<file path="src/rtl/dcj11_bus_ctrl.sv">
// DCJ11 DAL bus cycle controller: synchronizes the CPU strobes, decodes each bus
// cycle and turns it into single-cycle memory read/write requests with NXM detection.
module dcj11_bus_ctrl #(
    parameter logic [21:0] MEM_TOP     = 22'o0157777,
    parameter int          ACK_TIMEOUT = 32
) (
    input  logic        clk,
    input  logic        rst,
    input  logic [3:0]  aio,
    input  logic [1:0]  bs,
    input  logic [5:0]  dal_hi,
    input  logic [15:0] dal_lo_in,
    input  logic        ale_n,
    input  logic        strb_n,
    input  logic        bufctl_n,
    output logic [21:0] mem_addr,
    output logic [15:0] mem_wdata,
    output logic [1:0]  mem_be,
    output logic        mem_rd,
    output logic        mem_wr,
    input  logic        mem_ack,
    input  logic [15:0] mem_rdata,
    output logic [15:0] rdata_out,
    output logic        rdata_valid,
    output logic        nxm,
    output logic        busy
);

    typedef enum logic [3:0] {
        IDLE, RD_REQ, RD_WAIT, RD_HOLD, WR_DATA, WR_WAIT, WR_DONE, IGNORE, NXM_ST
    } state_t;

    localparam logic [1:0] BS_MEM = 2'b00;
    localparam logic [1:0] BS_EXT = 2'b10;
    localparam logic [7:0] WAIT_LAST = 8'(ACK_TIMEOUT - 1);

    state_t      state;
    logic [7:0]  wait_cnt;
    logic [3:0]  aio_q;
    logic        ale_s1, ale_s2, ale_d;
    logic        strb_s1, strb_s2, strb_d;
    logic        buf_s1, buf_s2, buf_d;
    logic        ale_fall, ale_rise, strb_fall;
    logic        is_rd, is_wr;
    logic [21:0] dal_addr;

    // Strobes are asynchronous to clk: two flops to settle, a third to find edges.
    always_ff @(posedge clk or posedge rst) begin
        if (rst) begin
            {ale_s1, ale_s2, ale_d}    <= 3'b111;
            {strb_s1, strb_s2, strb_d} <= 3'b111;
            {buf_s1, buf_s2, buf_d}    <= 3'b111;
        end else begin
            {ale_s1, ale_s2, ale_d}    <= {ale_n, ale_s1, ale_s2};
            {strb_s1, strb_s2, strb_d} <= {strb_n, strb_s1, strb_s2};
            {buf_s1, buf_s2, buf_d}    <= {bufctl_n, buf_s1, buf_s2};
        end
    end

    assign ale_fall  = ale_d & ~ale_s2;
    assign ale_rise  = ~ale_d & ale_s2;
    assign strb_fall = strb_d & ~strb_s2;
    assign dal_addr  = {dal_hi, dal_lo_in};
    assign is_rd     = aio inside {4'b1000, 4'b1001, 4'b1010, 4'b1011, 4'b1100};
    assign is_wr     = aio inside {4'b0001, 4'b0011};

    // ale_rise ends every cycle and outranks a same-cycle ack or timeout.
    always_ff @(posedge clk or posedge rst) begin
        if (rst) begin
            state       <= IDLE;
            wait_cnt    <= '0;
            aio_q       <= '0;
            mem_addr    <= '0;
            mem_wdata   <= '0;
            mem_be      <= 2'b00;
            mem_rd      <= 1'b0;
            mem_wr      <= 1'b0;
            rdata_out   <= '0;
            rdata_valid <= 1'b0;
            nxm         <= 1'b0;
            busy        <= 1'b0;
        end else begin
            mem_rd <= 1'b0;
            mem_wr <= 1'b0;
            if (ale_rise) begin
                state       <= IDLE;
                rdata_valid <= 1'b0;
                nxm         <= 1'b0;
                busy        <= 1'b0;
            end else begin
                case (state)
                    IDLE: if (ale_fall) begin
                        mem_addr <= dal_addr;
                        aio_q    <= aio;
                        busy     <= 1'b1;
                        if (!(is_rd || is_wr) || (bs != BS_MEM && bs != BS_EXT)) begin
                            state <= IGNORE;
                        end else if (bs == BS_EXT || dal_addr > MEM_TOP) begin
                            state <= NXM_ST;
                            nxm   <= 1'b1;
                        end else if (is_rd) begin
                            state  <= RD_REQ;
                            mem_rd <= 1'b1;
                        end else begin
                            state <= WR_DATA;
                        end
                    end
                    RD_REQ: begin
                        state    <= RD_WAIT;
                        wait_cnt <= '0;
                    end
                    RD_WAIT: if (mem_ack) begin
                        rdata_out   <= mem_rdata;
                        rdata_valid <= 1'b1;
                        state       <= RD_HOLD;
                    end else if (wait_cnt == WAIT_LAST) begin
                        state <= NXM_ST;
                        nxm   <= 1'b1;
                    end else begin
                        wait_cnt <= wait_cnt + 8'd1;
                    end
                    WR_DATA: if (strb_fall) begin
                        mem_wdata <= dal_lo_in;
                        mem_be    <= (aio_q == 4'b0001) ? 2'b11 :
                                     (mem_addr[0] ? 2'b10 : 2'b01);
                        mem_wr    <= 1'b1;
                        state     <= WR_WAIT;
                        wait_cnt  <= '0;
                    end
                    WR_WAIT: if (mem_ack) begin
                        state <= WR_DONE;
                    end else if (wait_cnt == WAIT_LAST) begin
                        state <= NXM_ST;
                        nxm   <= 1'b1;
                    end else begin
                        wait_cnt <= wait_cnt + 8'd1;
                    end
                    default: ;
                endcase
            end
        end
    end

endmodule
</file>
<file path="config.mk">
export PLATFORM = ihp-sg13g2
export DESIGN_NAME = dcj11_bus_ctrl
export DESIGN_NICKNAME = d
export VERILOG_FILES = /design/src/rtl/dcj11_bus_ctrl.sv
export SDC_FILE = /design/constraint.sdc
export NUM_CORES = 1
export LEC_CHECK = 0
export ABC_AREA = 0
export BUFFER_PORTS_ARGS = -buffer_cell sg13g2_buf_4
export CORE_UTILIZATION = 55
export CTS_BUF_LIST = sg13g2_buf_8
export DETAILED_ROUTE_END_ITERATION = 7
export PLACE_DENSITY_LB_ADDON = 0.25
export REMOVE_ABC_BUFFERS = 1
export SKIP_CTS_REPAIR_TIMING = 1
export SYNTH_ARGS = -nofsm -noshare
export SYNTH_HDL_FRONTEND = slang
export SYNTH_SLANG_ARGS = --single-unit
</file>
<file path="constraint.sdc">
create_clock -name clk -period 3.4 [get_ports clk]
set_input_delay 0.34 -clock clk [delete_from_list [all_inputs] [get_ports clk]]
set_output_delay 0.34 -clock clk [all_outputs]
set_load 0.02 [all_outputs]
</file>
==> results of run 1 <==
## final cells by class
| class | count | area, µm² | area share [%] |
|---|---|---|---|
| Clock buffer | 17 | 401 | 4.57 |
| Clock inverter | 13 | 70.8 | 0.807 |
| Inverter | 17 | 92.5 | 1.05 |
| Multi-Input combinational cell | 186 | 2340 | 26.7 |
| Sequential cell | 83 | 4070 | 46.3 |
| Timing Repair Buffer | 139 | 1800 | 20.5 |
## sequential cells by signal (all words and copies together), names as in the netlist, 2 cells and up
name	count
aio_q	4
mem_addr	22
mem_wdata	16
wait_cnt	8
rdata_out	16
state	4
mem_be	2
## Yosys cell counts
cell	count
and3_1	2
nor3_2	2
inv_1	17
nand4_1	2
nand2b_1	4
a21o_1	2
buf_2	4
a21oi_1	23
or3_1	8
buf_8	3
nor2_1	11
a22oi_1	4
or2_1	4
dfrbpq_1	83
and2_1	5
nand2_1	5
nor4_2	2
mux2_1	58
or4_1	2
nand3b_1	5
o21ai_1	23
nor4_1	2
xnor2_1	1
nor2b_1	6
nand3_1	7
nor3_1	3
buf_4	7
nor2b_2	1
a221oi_1	4
## cell usage in the layout (no fill, tap or decap), drive strengths merged
cell	count
nor2b	7
nor2	11
and2	5
nand2b	4
or3	8
a21o	2
a21oi	23
or4	2
nor4	4
nor3	5
or2	4
inv	30
a221oi	4
a22oi	4
buf	156
nand3b	5
nand4	2
nand3	7
nand2	5
mux2	58
and3	2
o21ai	23
xnor2	1
dfrbpq	83
## cells by family (layout without fill, tap and decap cells)
kind of cell / count (synthesis) / after routing
flops: 83 / 83
simple gates: 71 / 71
mux: 58 / 58
compound gates: 56 / 56
buf+inv: 31 / 186
xor+xnor: 1 / 1
## routing by layer
| layer | vias to the layer above | part of all wire (%) |
|---|---|---|
| Metal4 | 0 | 1.9 |
| Metal1 | 1431 | - |
| Metal3 | 46 | 40 |
| Metal2 | 1260 | 58 |
| Metal5 | - | 0 |
## worst min path at each step
stage	startpoint	to	slack (ns)	cells past startpoint
finish	strb_s1$_DFF_PP1_	strb_s2$_DFF_PP1_	0.19	0
global route	strb_s1$_DFF_PP1_	strb_s2$_DFF_PP1_	0.20	0
CTS	strb_s1$_DFF_PP1_	strb_s2$_DFF_PP1_	0.19	0
detailed placement	strb_s1$_DFF_PP1_	strb_s2$_DFF_PP1_	0.19	0
global placement	strb_s1$_DFF_PP1_	strb_s2$_DFF_PP1_	0.19	0
floorplan	ale_s1$_DFF_PP1_	ale_s2$_DFF_PP1_	0.18	0
## where the power goes
group          switching (mW)  internal [mW]
combinational           0.575          0.647
clock                   0.254          0.375
sequential              0.159           1.87
total                   0.989           2.89
==> results.yml, run 1 <==
run_status:
  status: "finished with violations"
  violations: "fanout limit"
cts:
  cts_tree: "done"
  htree_levels: 4
  clock-sinks: 83
  cts.clk_slew.worst_paths_ns: 0.03
  cts_buffers: 17
  clockBufferDepth: 2
  clock_latency_ns: 0.22
  cts_root_buffer: "buf_8"
worst_setup_path:
  r2r_start: "state[1]$_DFFE_PP0P_"
  worstPathMaxFanout: 8
  setup.worst_path.start_class: "flop"
  crit_end: "wait_cnt[2]$_DFFE_PP0P_"
  cp-end-kind: "flop"
  reg2reg_to: "wait_cnt[2]$_DFFE_PP0P_"
  startpoint: "state[1]$_DFFE_PP0P_"
  crit_top_cell: "buf_1"
  r2r_cells: 8
  path_cells: "buf_1, buf_1, nor2b_2, a22oi_1, a22oi_1, buf_1, nor3_2, a21oi_1"
  crit_type: "flop to flop"
  critPathRequiredTime_ns: 3.49
  crit_cells: 8
  arrival_ns: 1.80
  critPathMaxStageDelay_ns: 0.25
  crit_family: "buffers and inverters"
  cp_slowest_cell: "nor3_2"
  path_buf_inv: 3
  rrSetupSlack_ns: 1.70
sta:
  finalSetupViolCount: 0
  drv_slew: 0
  whs_ns: 0.190
  fin_crit_ns: 1.70
  max_freq_mhz: 587
  finalCritPeriodShare_pct: 50.1
  skew_ns: 0.00242
  rsz0062_at_grt: "false"
  max_slew_margin_pct: 86.6
  fanout_violations: 1
  worst_slew_pin_slew_ns: 0.337
  hold_viol_final: 0
  fin_ws_ns: 1.70
  setup_tns_ns: 0
worst_hold_path:
  hp-class: "flop to flop"
global_routing:
  use_metal3_pct: 12.1
  metal4_usage_pct: 0
  antenna_found_initial: 0
  top_usage_layer: "Metal2"
  gr-usage-metal2_pct: 23.0
  grt_pass1_vias: 2901
  grt_pass1_wl_um: 20000
  grt_start_max_net_pins: 17
  track_usage_pct: 8.42
  overflow: 0
place:
  dp_hpwl_um: 10300
  dp.cells: 425
  dp_slack_ns: 1.73
  numPortBuffers: 109
  dpl-instance-area_um2: 8300
  gp_congestion: 0.534
logic_synthesis:
  ys_types: 29
  synthMuxAreaShare_pct: 15.7
  synth-simple-area-share_pct: 10.9
  synthCells: 300
  synth_area_um2: 6710
  yosysWarnings: 1
  synth.area.top_cells: "dfrbpq_1, mux2_1, a21oi_1"
  synthXorXnorAreaFrac_pct: 0.216
  ys_seq_area_share_pct: 60.6
  synth.ff_latch_count: 83
  synth_comb_area_leader: "multiplexers"
  synth_largest_area_cell: "dfrbpq_1"
  syn_area_per_cell_um2: 22.4
  yosysTopAreaCellShare_pct: 60.6
  synth_compound_area_share_pct: 8.11
route:
  wl_per_cell_um: 27.9
  totalWireLength_um: 12700
  drtIter0Drc: 171
  metal2_length_um: 7330
  post-route-drc-count: 0
  wl_metal4_um: 237
  wl_metal3_um: 5140
  ant_nets: 0
  drtPass1Iterations: 4
  vias: 2737
  viasPerCell: 6.02
floorplanning:
  die-area_um2: 21200
  chipWidth_um: 145
  rows: 28
  core_um2: 11600
  start_util_pct: 57.7
  die_h_um: 145
  io_pins: 111
  taps: 0
finish:
  area_growth_pct: 30.7
  num_antenna_cells: 0
  drive_above_1_share_pct: 28.8
  nFillCells: 450
  final_core_util_pct: 75.4
  final_nets: 494
  layout.cells.non_filler: 455
  final_cell_area_um2: 8770
power:
  p_leak_nw: 258
  power_density_nw_per_um2: 443
  ir_worst_vdd_uv: 7140
  power_mw: 3.88
flow_run:
  max_cap_violations: 0
Power figures use the tool's default switching activity.
==> run 2: changes to the inputs <==
--- a/config.mk
+++ b/config.mk
@@ -5,9 +5,9 @@
 export SDC_FILE = /design/constraint.sdc
 export NUM_CORES = 1
 export LEC_CHECK = 0
-export ABC_AREA = 0
+export ABC_AREA = 1
 export BUFFER_PORTS_ARGS = -buffer_cell sg13g2_buf_4
-export CORE_UTILIZATION = 55
+export CORE_UTILIZATION = 53
 export CTS_BUF_LIST = sg13g2_buf_8
 export DETAILED_ROUTE_END_ITERATION = 7
 export PLACE_DENSITY_LB_ADDON = 0.25
==> constraint.sdc (replaced) <==
create_clock -name clk -period 1.75 [get_ports clk]
set_input_delay 0.175 -clock clk [delete_from_list [all_inputs] [get_ports clk]]
set_output_delay 0.175 -clock clk [all_outputs]
set_load 0.02 [all_outputs]
==> run 2 against run 1 <==
  * The flow still finishes with violations (fanout limit)
  * Die area grew 0.41%
  * Sequential share of layout area increased by 0.75 points
  * Via count shrank 1.9%
  * First-iteration DRC count is 0.58% higher
  * Fmax increased by 32%
  * Sequential power increased by 96%
  * Critical path type unchanged
  * Largest power group unchanged
==> results.yml, run 2 <==
run_status:
  status: "finished with violations"
  violations: "fanout limit"
finish:
  max_flop_register: "mem_addr"
  final_cell_area_um2: 8630
  area_growth_pct: 32.8
  final_common_cell: "buf_4"
  largest_reg_flops: 22
  drive_above_1_share_pct: 29.4
  top_regs: "mem_addr x22, mem_wdata x16, rdata_out x16"
  final_nets: 545
  final_core_util_pct: 73.9
  layout.cells.non_filler: 506
  final_cell_mix: "buf_4, dfrbpq_1, nand2_1"
  num_antenna_cells: 0
logic_synthesis:
  yosysTopAreaCellShare_pct: 62.5
  synth.ff_latch_count: 83
  synth_largest_area_cell: "dfrbpq_1"
  synth_area_um2: 6500
  synth_flop_cell: "dfrbpq_1"
  yosys.cell_count.top_type: "dfrbpq_1"
  syn_area_per_cell_um2: 18.5
  ys_types: 25
  ys_seq_area_share_pct: 62.5
  synthTopCellsByCount: "dfrbpq_1, nand2_1, o21ai_1"
  synthCells: 352
  synth.area.top_cells: "dfrbpq_1, nand2_1, mux2_1"
  yosysWarnings: 1
floorplanning:
  taps: 0
  die-area_um2: 21200
  io_pins: 111
  die_h_um: 146
  rows: 28
  start_util_pct: 55.6
  chipWidth_um: 146
  core_um2: 11700
worst_hold_path:
  worstHoldPathCells: 2
  hp-start: "strb_n"
  hp-class: "input port to flop"
  hold_end: "strb_s1$_DFF_PP1_"
cts:
  cts_root_buffer: "buf_8"
  clock-sinks: 83
  cts.clk_slew.worst_paths_ns: 0.03
  clockBufferDepth: 2
  cts_buffers: 17
  cts_tree: "done"
  htree_levels: 4
  clock_latency_ns: 0.23
route:
  ant_nets: 0
  vias: 2686
  wl_per_cell_um: 22.7
  post-route-drc-count: 0
  drtIter0Drc: 172
  viasPerCell: 5.31
  drtPass1Iterations: 4
  totalWireLength_um: 11500
sta:
  max_freq_mhz: 776
  skew_ns: 0.00325
  max_slew_margin_pct: 82.0
  fanout_violations: 1
  whs_ns: 0.0676
  drv_slew: 0
  rsz0062_at_grt: "false"
  finalCritPeriodShare_pct: 73.7
  fin_crit_ns: 1.29
  worst_slew_pin_slew_ns: 0.451
  hold_viol_final: 0
  finalSetupViolCount: 0
worst_setup_path:
  cp_slowest_cell: "nand3_1"
  reg2reg_to: "mem_addr[3]$_DFFE_PP0P_"
  r2r_cells: 7
  arrival_ns: 1.38
  critPathRequiredTime_ns: 1.84
  path_cells: "nor2_2, nand2_1, inv_1, nand3_1, buf_1, buf_1, o21ai_1"
  crit_top_cell: "buf_1"
  setup.worst_path.start_class: "flop"
  cp-end-kind: "flop"
  critPathMaxStageDelay_ns: 0.23
  worstPathMaxFanout: 8
  rrSetupSlack_ns: 0.46
  r2r_start: "state[2]$_DFFE_PP0P_"
  crit_type: "flop to flop"
power:
  combinationalPowerShare_pct: 30.7
  power_switching_mw: 1.95
  power_density_nw_per_um2: 868
  intPower_mw: 5.54
  seq_power_share_pct: 53.1
  power_frac_clock_pct: 16.2
  p_leak_nw: 266
  sw_frac_of_total_pct: 26.0
  ir_worst_vdd_uv: 8360
place:
  dp.cells: 476
  gp_congestion: 0.524
  dpl-instance-area_um2: 8160
  dp_hpwl_um: 9290
  numPortBuffers: 109
global_routing:
  grt_start_max_net_pins: 17
  track_usage_pct: 7.68
  overflow: 0
  antenna_found_initial: 0
  grt_pass1_wl_um: 18300
  grt_pass1_vias: 2841
flow_run:
  max_cap_violations: 0
[run 2: cell types whose count changed after synthesis, sizes merged, moves of 5 or more]
| cell | previous run | this run |
|---|---|---|
| o21ai | 23 | 42 |
| a21oi | 23 | 18 |
| inv | 17 | 41 |
| nand2 | 5 | 76 |
| or3 | 8 | 0 |
| nor2 | 11 | 28 |
| mux2 | 58 | 23 |
[run 2: layout make-up]
class                   count  area, µm²
clock buffers              17        401
clock inverters            13       70.8
fillers                   496       3050
inverters                  41        236
multi-input cells         217       2070
flip-flops and latches     83       4070
repair buffers            135       1790
[run 2: worst max-delay path: cells and delay by family (launching register included)]
kind | cells | cell delay [ns]
flops | 1 | 0.21
compound gates | 1 | 0.13
buf+inv | 3 | 0.40
simple gates | 3 | 0.41
[run 2: metrics by stage]
step                      worst slack (ns)  setup TNS (ns)  power [mW]
after global placement               0.496               0        6.25
after floorplan                     -0.289           -9.01        5.18
after detailed placement             0.449               0        6.33
after global routing                 0.294               0        7.87
after CTS                            0.432               0        7.55
final                                0.461               0        7.49
[run 2: power by group through the flow]
stage | Clock [mW] | Sequential, mW | Combinational [mW]
4_1_cts | 1.24 | 3.99 | 2.33
6_report | 1.21 | 3.98 | 2.30
3_5_place_dp | 0 | 4.01 | 2.32
3_3_place_gp | 0 | 3.99 | 2.26
2_1_floorplan | 0 | 4.31 | 0.865
5_1_grt | 1.31 | 4.05 | 2.50
[run 2: worst max-delay path by stage]
stage	cells after the start	start	slack (ns)	end
detailed placement	7	state[2]$_DFFE_PP0P_	0.45	mem_addr[3]$_DFFE_PP0P_
finish	7	state[2]$_DFFE_PP0P_	0.46	mem_addr[3]$_DFFE_PP0P_
global route	7	state[2]$_DFFE_PP0P_	0.29	mem_addr[3]$_DFFE_PP0P_
global placement	7	state[1]$_DFFE_PP0P_	0.50	rdata_out[11]$_DFFE_PP0P_
floorplan	8	state[2]$_DFFE_PP0P_	-0.29	state[1]$_DFFE_PP0P_
CTS	7	state[2]$_DFFE_PP0P_	0.43	mem_addr[3]$_DFFE_PP0P_
[run 2: metal layers]
layer	track usage, %	vias up	wire, µm
Metal1	-	1492	-
Metal2	20.3	1154	6490
Metal3	11.5	40	4790
Metal4	0	0	201
Metal5	0	-	0
[run 2: cells by family after synthesis]
group                  synth area share, %
AO/OA/AOI/OAI                         8.57
AND/OR/NAND/NOR                       16.9
flip-flops                            62.5
multiplexers                          6.42
buffers and inverters                 5.61
==> run 3: changes to the inputs <==
==> constraint.sdc (replaced) <==
create_clock -name clk -period 1.3 [get_ports clk]
set_input_delay 0.13 -clock clk [delete_from_list [all_inputs] [get_ports clk]]
set_output_delay 0.13 -clock clk [all_outputs]
set_load 0.02 [all_outputs]
==> run 3 against run 2 <==
  * The flow still finishes with violations (fanout limit)
  * Die area unchanged
  * Worst setup slack worse by 0.32 ns
  * Hold slack worse by 0.044 ns
  * Routed wire length up 1.7%
  * Critical path depth up 1
  * Critical endpoint is now mem_addr[14]$_DFFE_PP0P_
  * Largest cell class unchanged
  * Largest power group unchanged
  * Highest routed layer unchanged
==> results.yml, run 3 (synthesis gave the netlist of run 2 again) <==
place:
  numPortBuffers: 109
  dp_hpwl_um: 9440
  dp_slack_ns: 0.138
  gp_congestion: 0.525
  dpl-instance-area_um2: 8240
  dp.cells: 480
route:
  ant_nets: 0
  wl_per_cell_um: 22.9
  vias: 2760
  viasPerCell: 5.41
  drtPass1Iterations: 5
  totalWireLength_um: 11700
  post-route-drc-count: 0
  drtIter0Drc: 114
sta:
  worst_slew_pin_slew_ns: 0.276
  whs_ns: 0.0240
  finalSetupViolCount: 0
  skew_ns: 0.00566
  drv_slew: 0
  setup_tns_ns: 0
  finalCritPeriodShare_pct: 89.3
  fanout_violations: 1
  rsz0062_at_grt: "false"
  hold_viol_final: 0
  max_freq_mhz: 861
  fin_crit_ns: 1.16
  fin_ws_ns: 0.139
  max_slew_margin_pct: 89.0
flow_run:
  max_cap_violations: 0
power:
  p_leak_nw: 258
  seq_power_share_pct: 53.1
  ir_worst_vdd_uv: 15100
  power_switching_mw: 2.64
  power_mw: 10.1
  sw_frac_of_total_pct: 26.1
  power_frac_clock_pct: 16.3
  power_density_nw_per_um2: 1160
  intPower_mw: 7.47
  combinationalPowerShare_pct: 30.6
global_routing:
  grt_pass1_wl_um: 18600
  top_usage_layer: "Metal2"
  use_metal3_pct: 11.6
  gr-usage-metal2_pct: 20.7
  grt_pass1_vias: 2959
  grt_start_max_net_pins: 17
  track_usage_pct: 7.79
  metal4_usage_pct: 0
  overflow: 0
  antenna_found_initial: 0
worst_setup_path:
  setup.worst_path.start_class: "flop"
  r2r_start: "state[2]$_DFFE_PP0P_"
  r2r_cells: 8
  rrSetupSlack_ns: 0.14
  reg2reg_to: "mem_addr[14]$_DFFE_PP0P_"
  cp-end-kind: "flop"
  arrival_ns: 1.26
  crit_type: "flop to flop"
  critPathRequiredTime_ns: 1.40
  worstPathMaxFanout: 7
cts:
  cts_buffers: 17
  clock_latency_ns: 0.23
  clockBufferDepth: 2
  cts.clk_slew.worst_paths_ns: 0.03
  cts_tree: "done"
  clock-sinks: 83
  cts_root_buffer: "buf_8"
  htree_levels: 4
run_status:
  status: "finished with violations"
  violations: "fanout limit"
floorplanning:
  io_pins: 111
  taps: 0
  rows: 28
  chipWidth_um: 146
  die-area_um2: 21200
  core_um2: 11700
  start_util_pct: 55.6
  die_h_um: 146
finish:
  final_core_util_pct: 74.5
  max_flop_register: "mem_addr"
  final_common_cell: "buf_4"
  drive_above_1_share_pct: 31.2
  final_nets: 549
  final_cell_area_um2: 8710
  top_regs: "mem_addr x22, mem_wdata x16, rdata_out x16"
  area_growth_pct: 33.9
  layout.cells.non_filler: 510
  num_antenna_cells: 0
  largest_reg_flops: 22
  nFillCells: 504
  final_cell_mix: "buf_4, dfrbpq_1, nand2_1"
worst_hold_path:
  hp-start: "strb_n"
  worstHoldPathCells: 2
  hp-class: "input port to flop"
  hold_end: "strb_s1$_DFF_PP1_"
[run 3: changes by cell type in the layout (fill, tap and decap cells not counted)]
cell and change:
buf_1 -6, buf_2 +5, buf_4 +5
[run 3: how the worst max path moves through the flow]
stage               slack, ns            startpoint                       end
floorplan               -0.74  state[2]$_DFFE_PP0P_      state[1]$_DFFE_PP0P_
global placement         0.18  state[2]$_DFFE_PP0P_  mem_addr[15]$_DFFE_PP0P_
detailed placement       0.14  state[2]$_DFFE_PP0P_  mem_addr[14]$_DFFE_PP0P_
CTS                      0.13  state[2]$_DFFE_PP0P_  mem_addr[14]$_DFFE_PP0P_
global route             0.02  state[0]$_DFFE_PP0P_   wait_cnt[7]$_DFFE_PP0P_
finish                   0.14  state[2]$_DFFE_PP0P_  mem_addr[14]$_DFFE_PP0P_
[run 3: critical path, cell delays in order (launching register included)]
cell	delay [ns]
dfrbpq_1	0.21
nor2_2	0.10
nand2_1	0.08
inv_1	0.05
nand3_1	0.10
buf_4	0.12
buf_2	0.13
buf_1	0.14
o21ai_1	0.10
[run 3: layer usage]
layer | wire, µm | up-vias
Metal5 | 0 | -
Metal2 | 6610 | 1218
Metal3 | 4880 | 31
Metal4 | 178 | 0
Metal1 | - | 1511
[run 3: power by group through the flow]
stage	Clock, mW	Sequential (mW)	Combinational [mW]
6_report	1.65	5.37	3.09
5_1_grt	1.79	5.47	3.36
4_1_cts	1.68	5.38	3.14
3_5_place_dp	0	5.40	3.13
3_3_place_gp	0	5.37	3.06
2_1_floorplan	0	5.81	1.16
[run 3: layout make-up]
cell class / count / area (µm²) / area share [%]
Timing Repair Buffer: 139 / 1860 / 21.4
Multi-Input combinational cell: 217 / 2070 / 23.8
Clock buffer: 17 / 401 / 4.61
Sequential cell: 83 / 4070 / 46.7
Clock inverter: 13 / 70.8 / 0.813
Inverter: 41 / 236 / 2.71
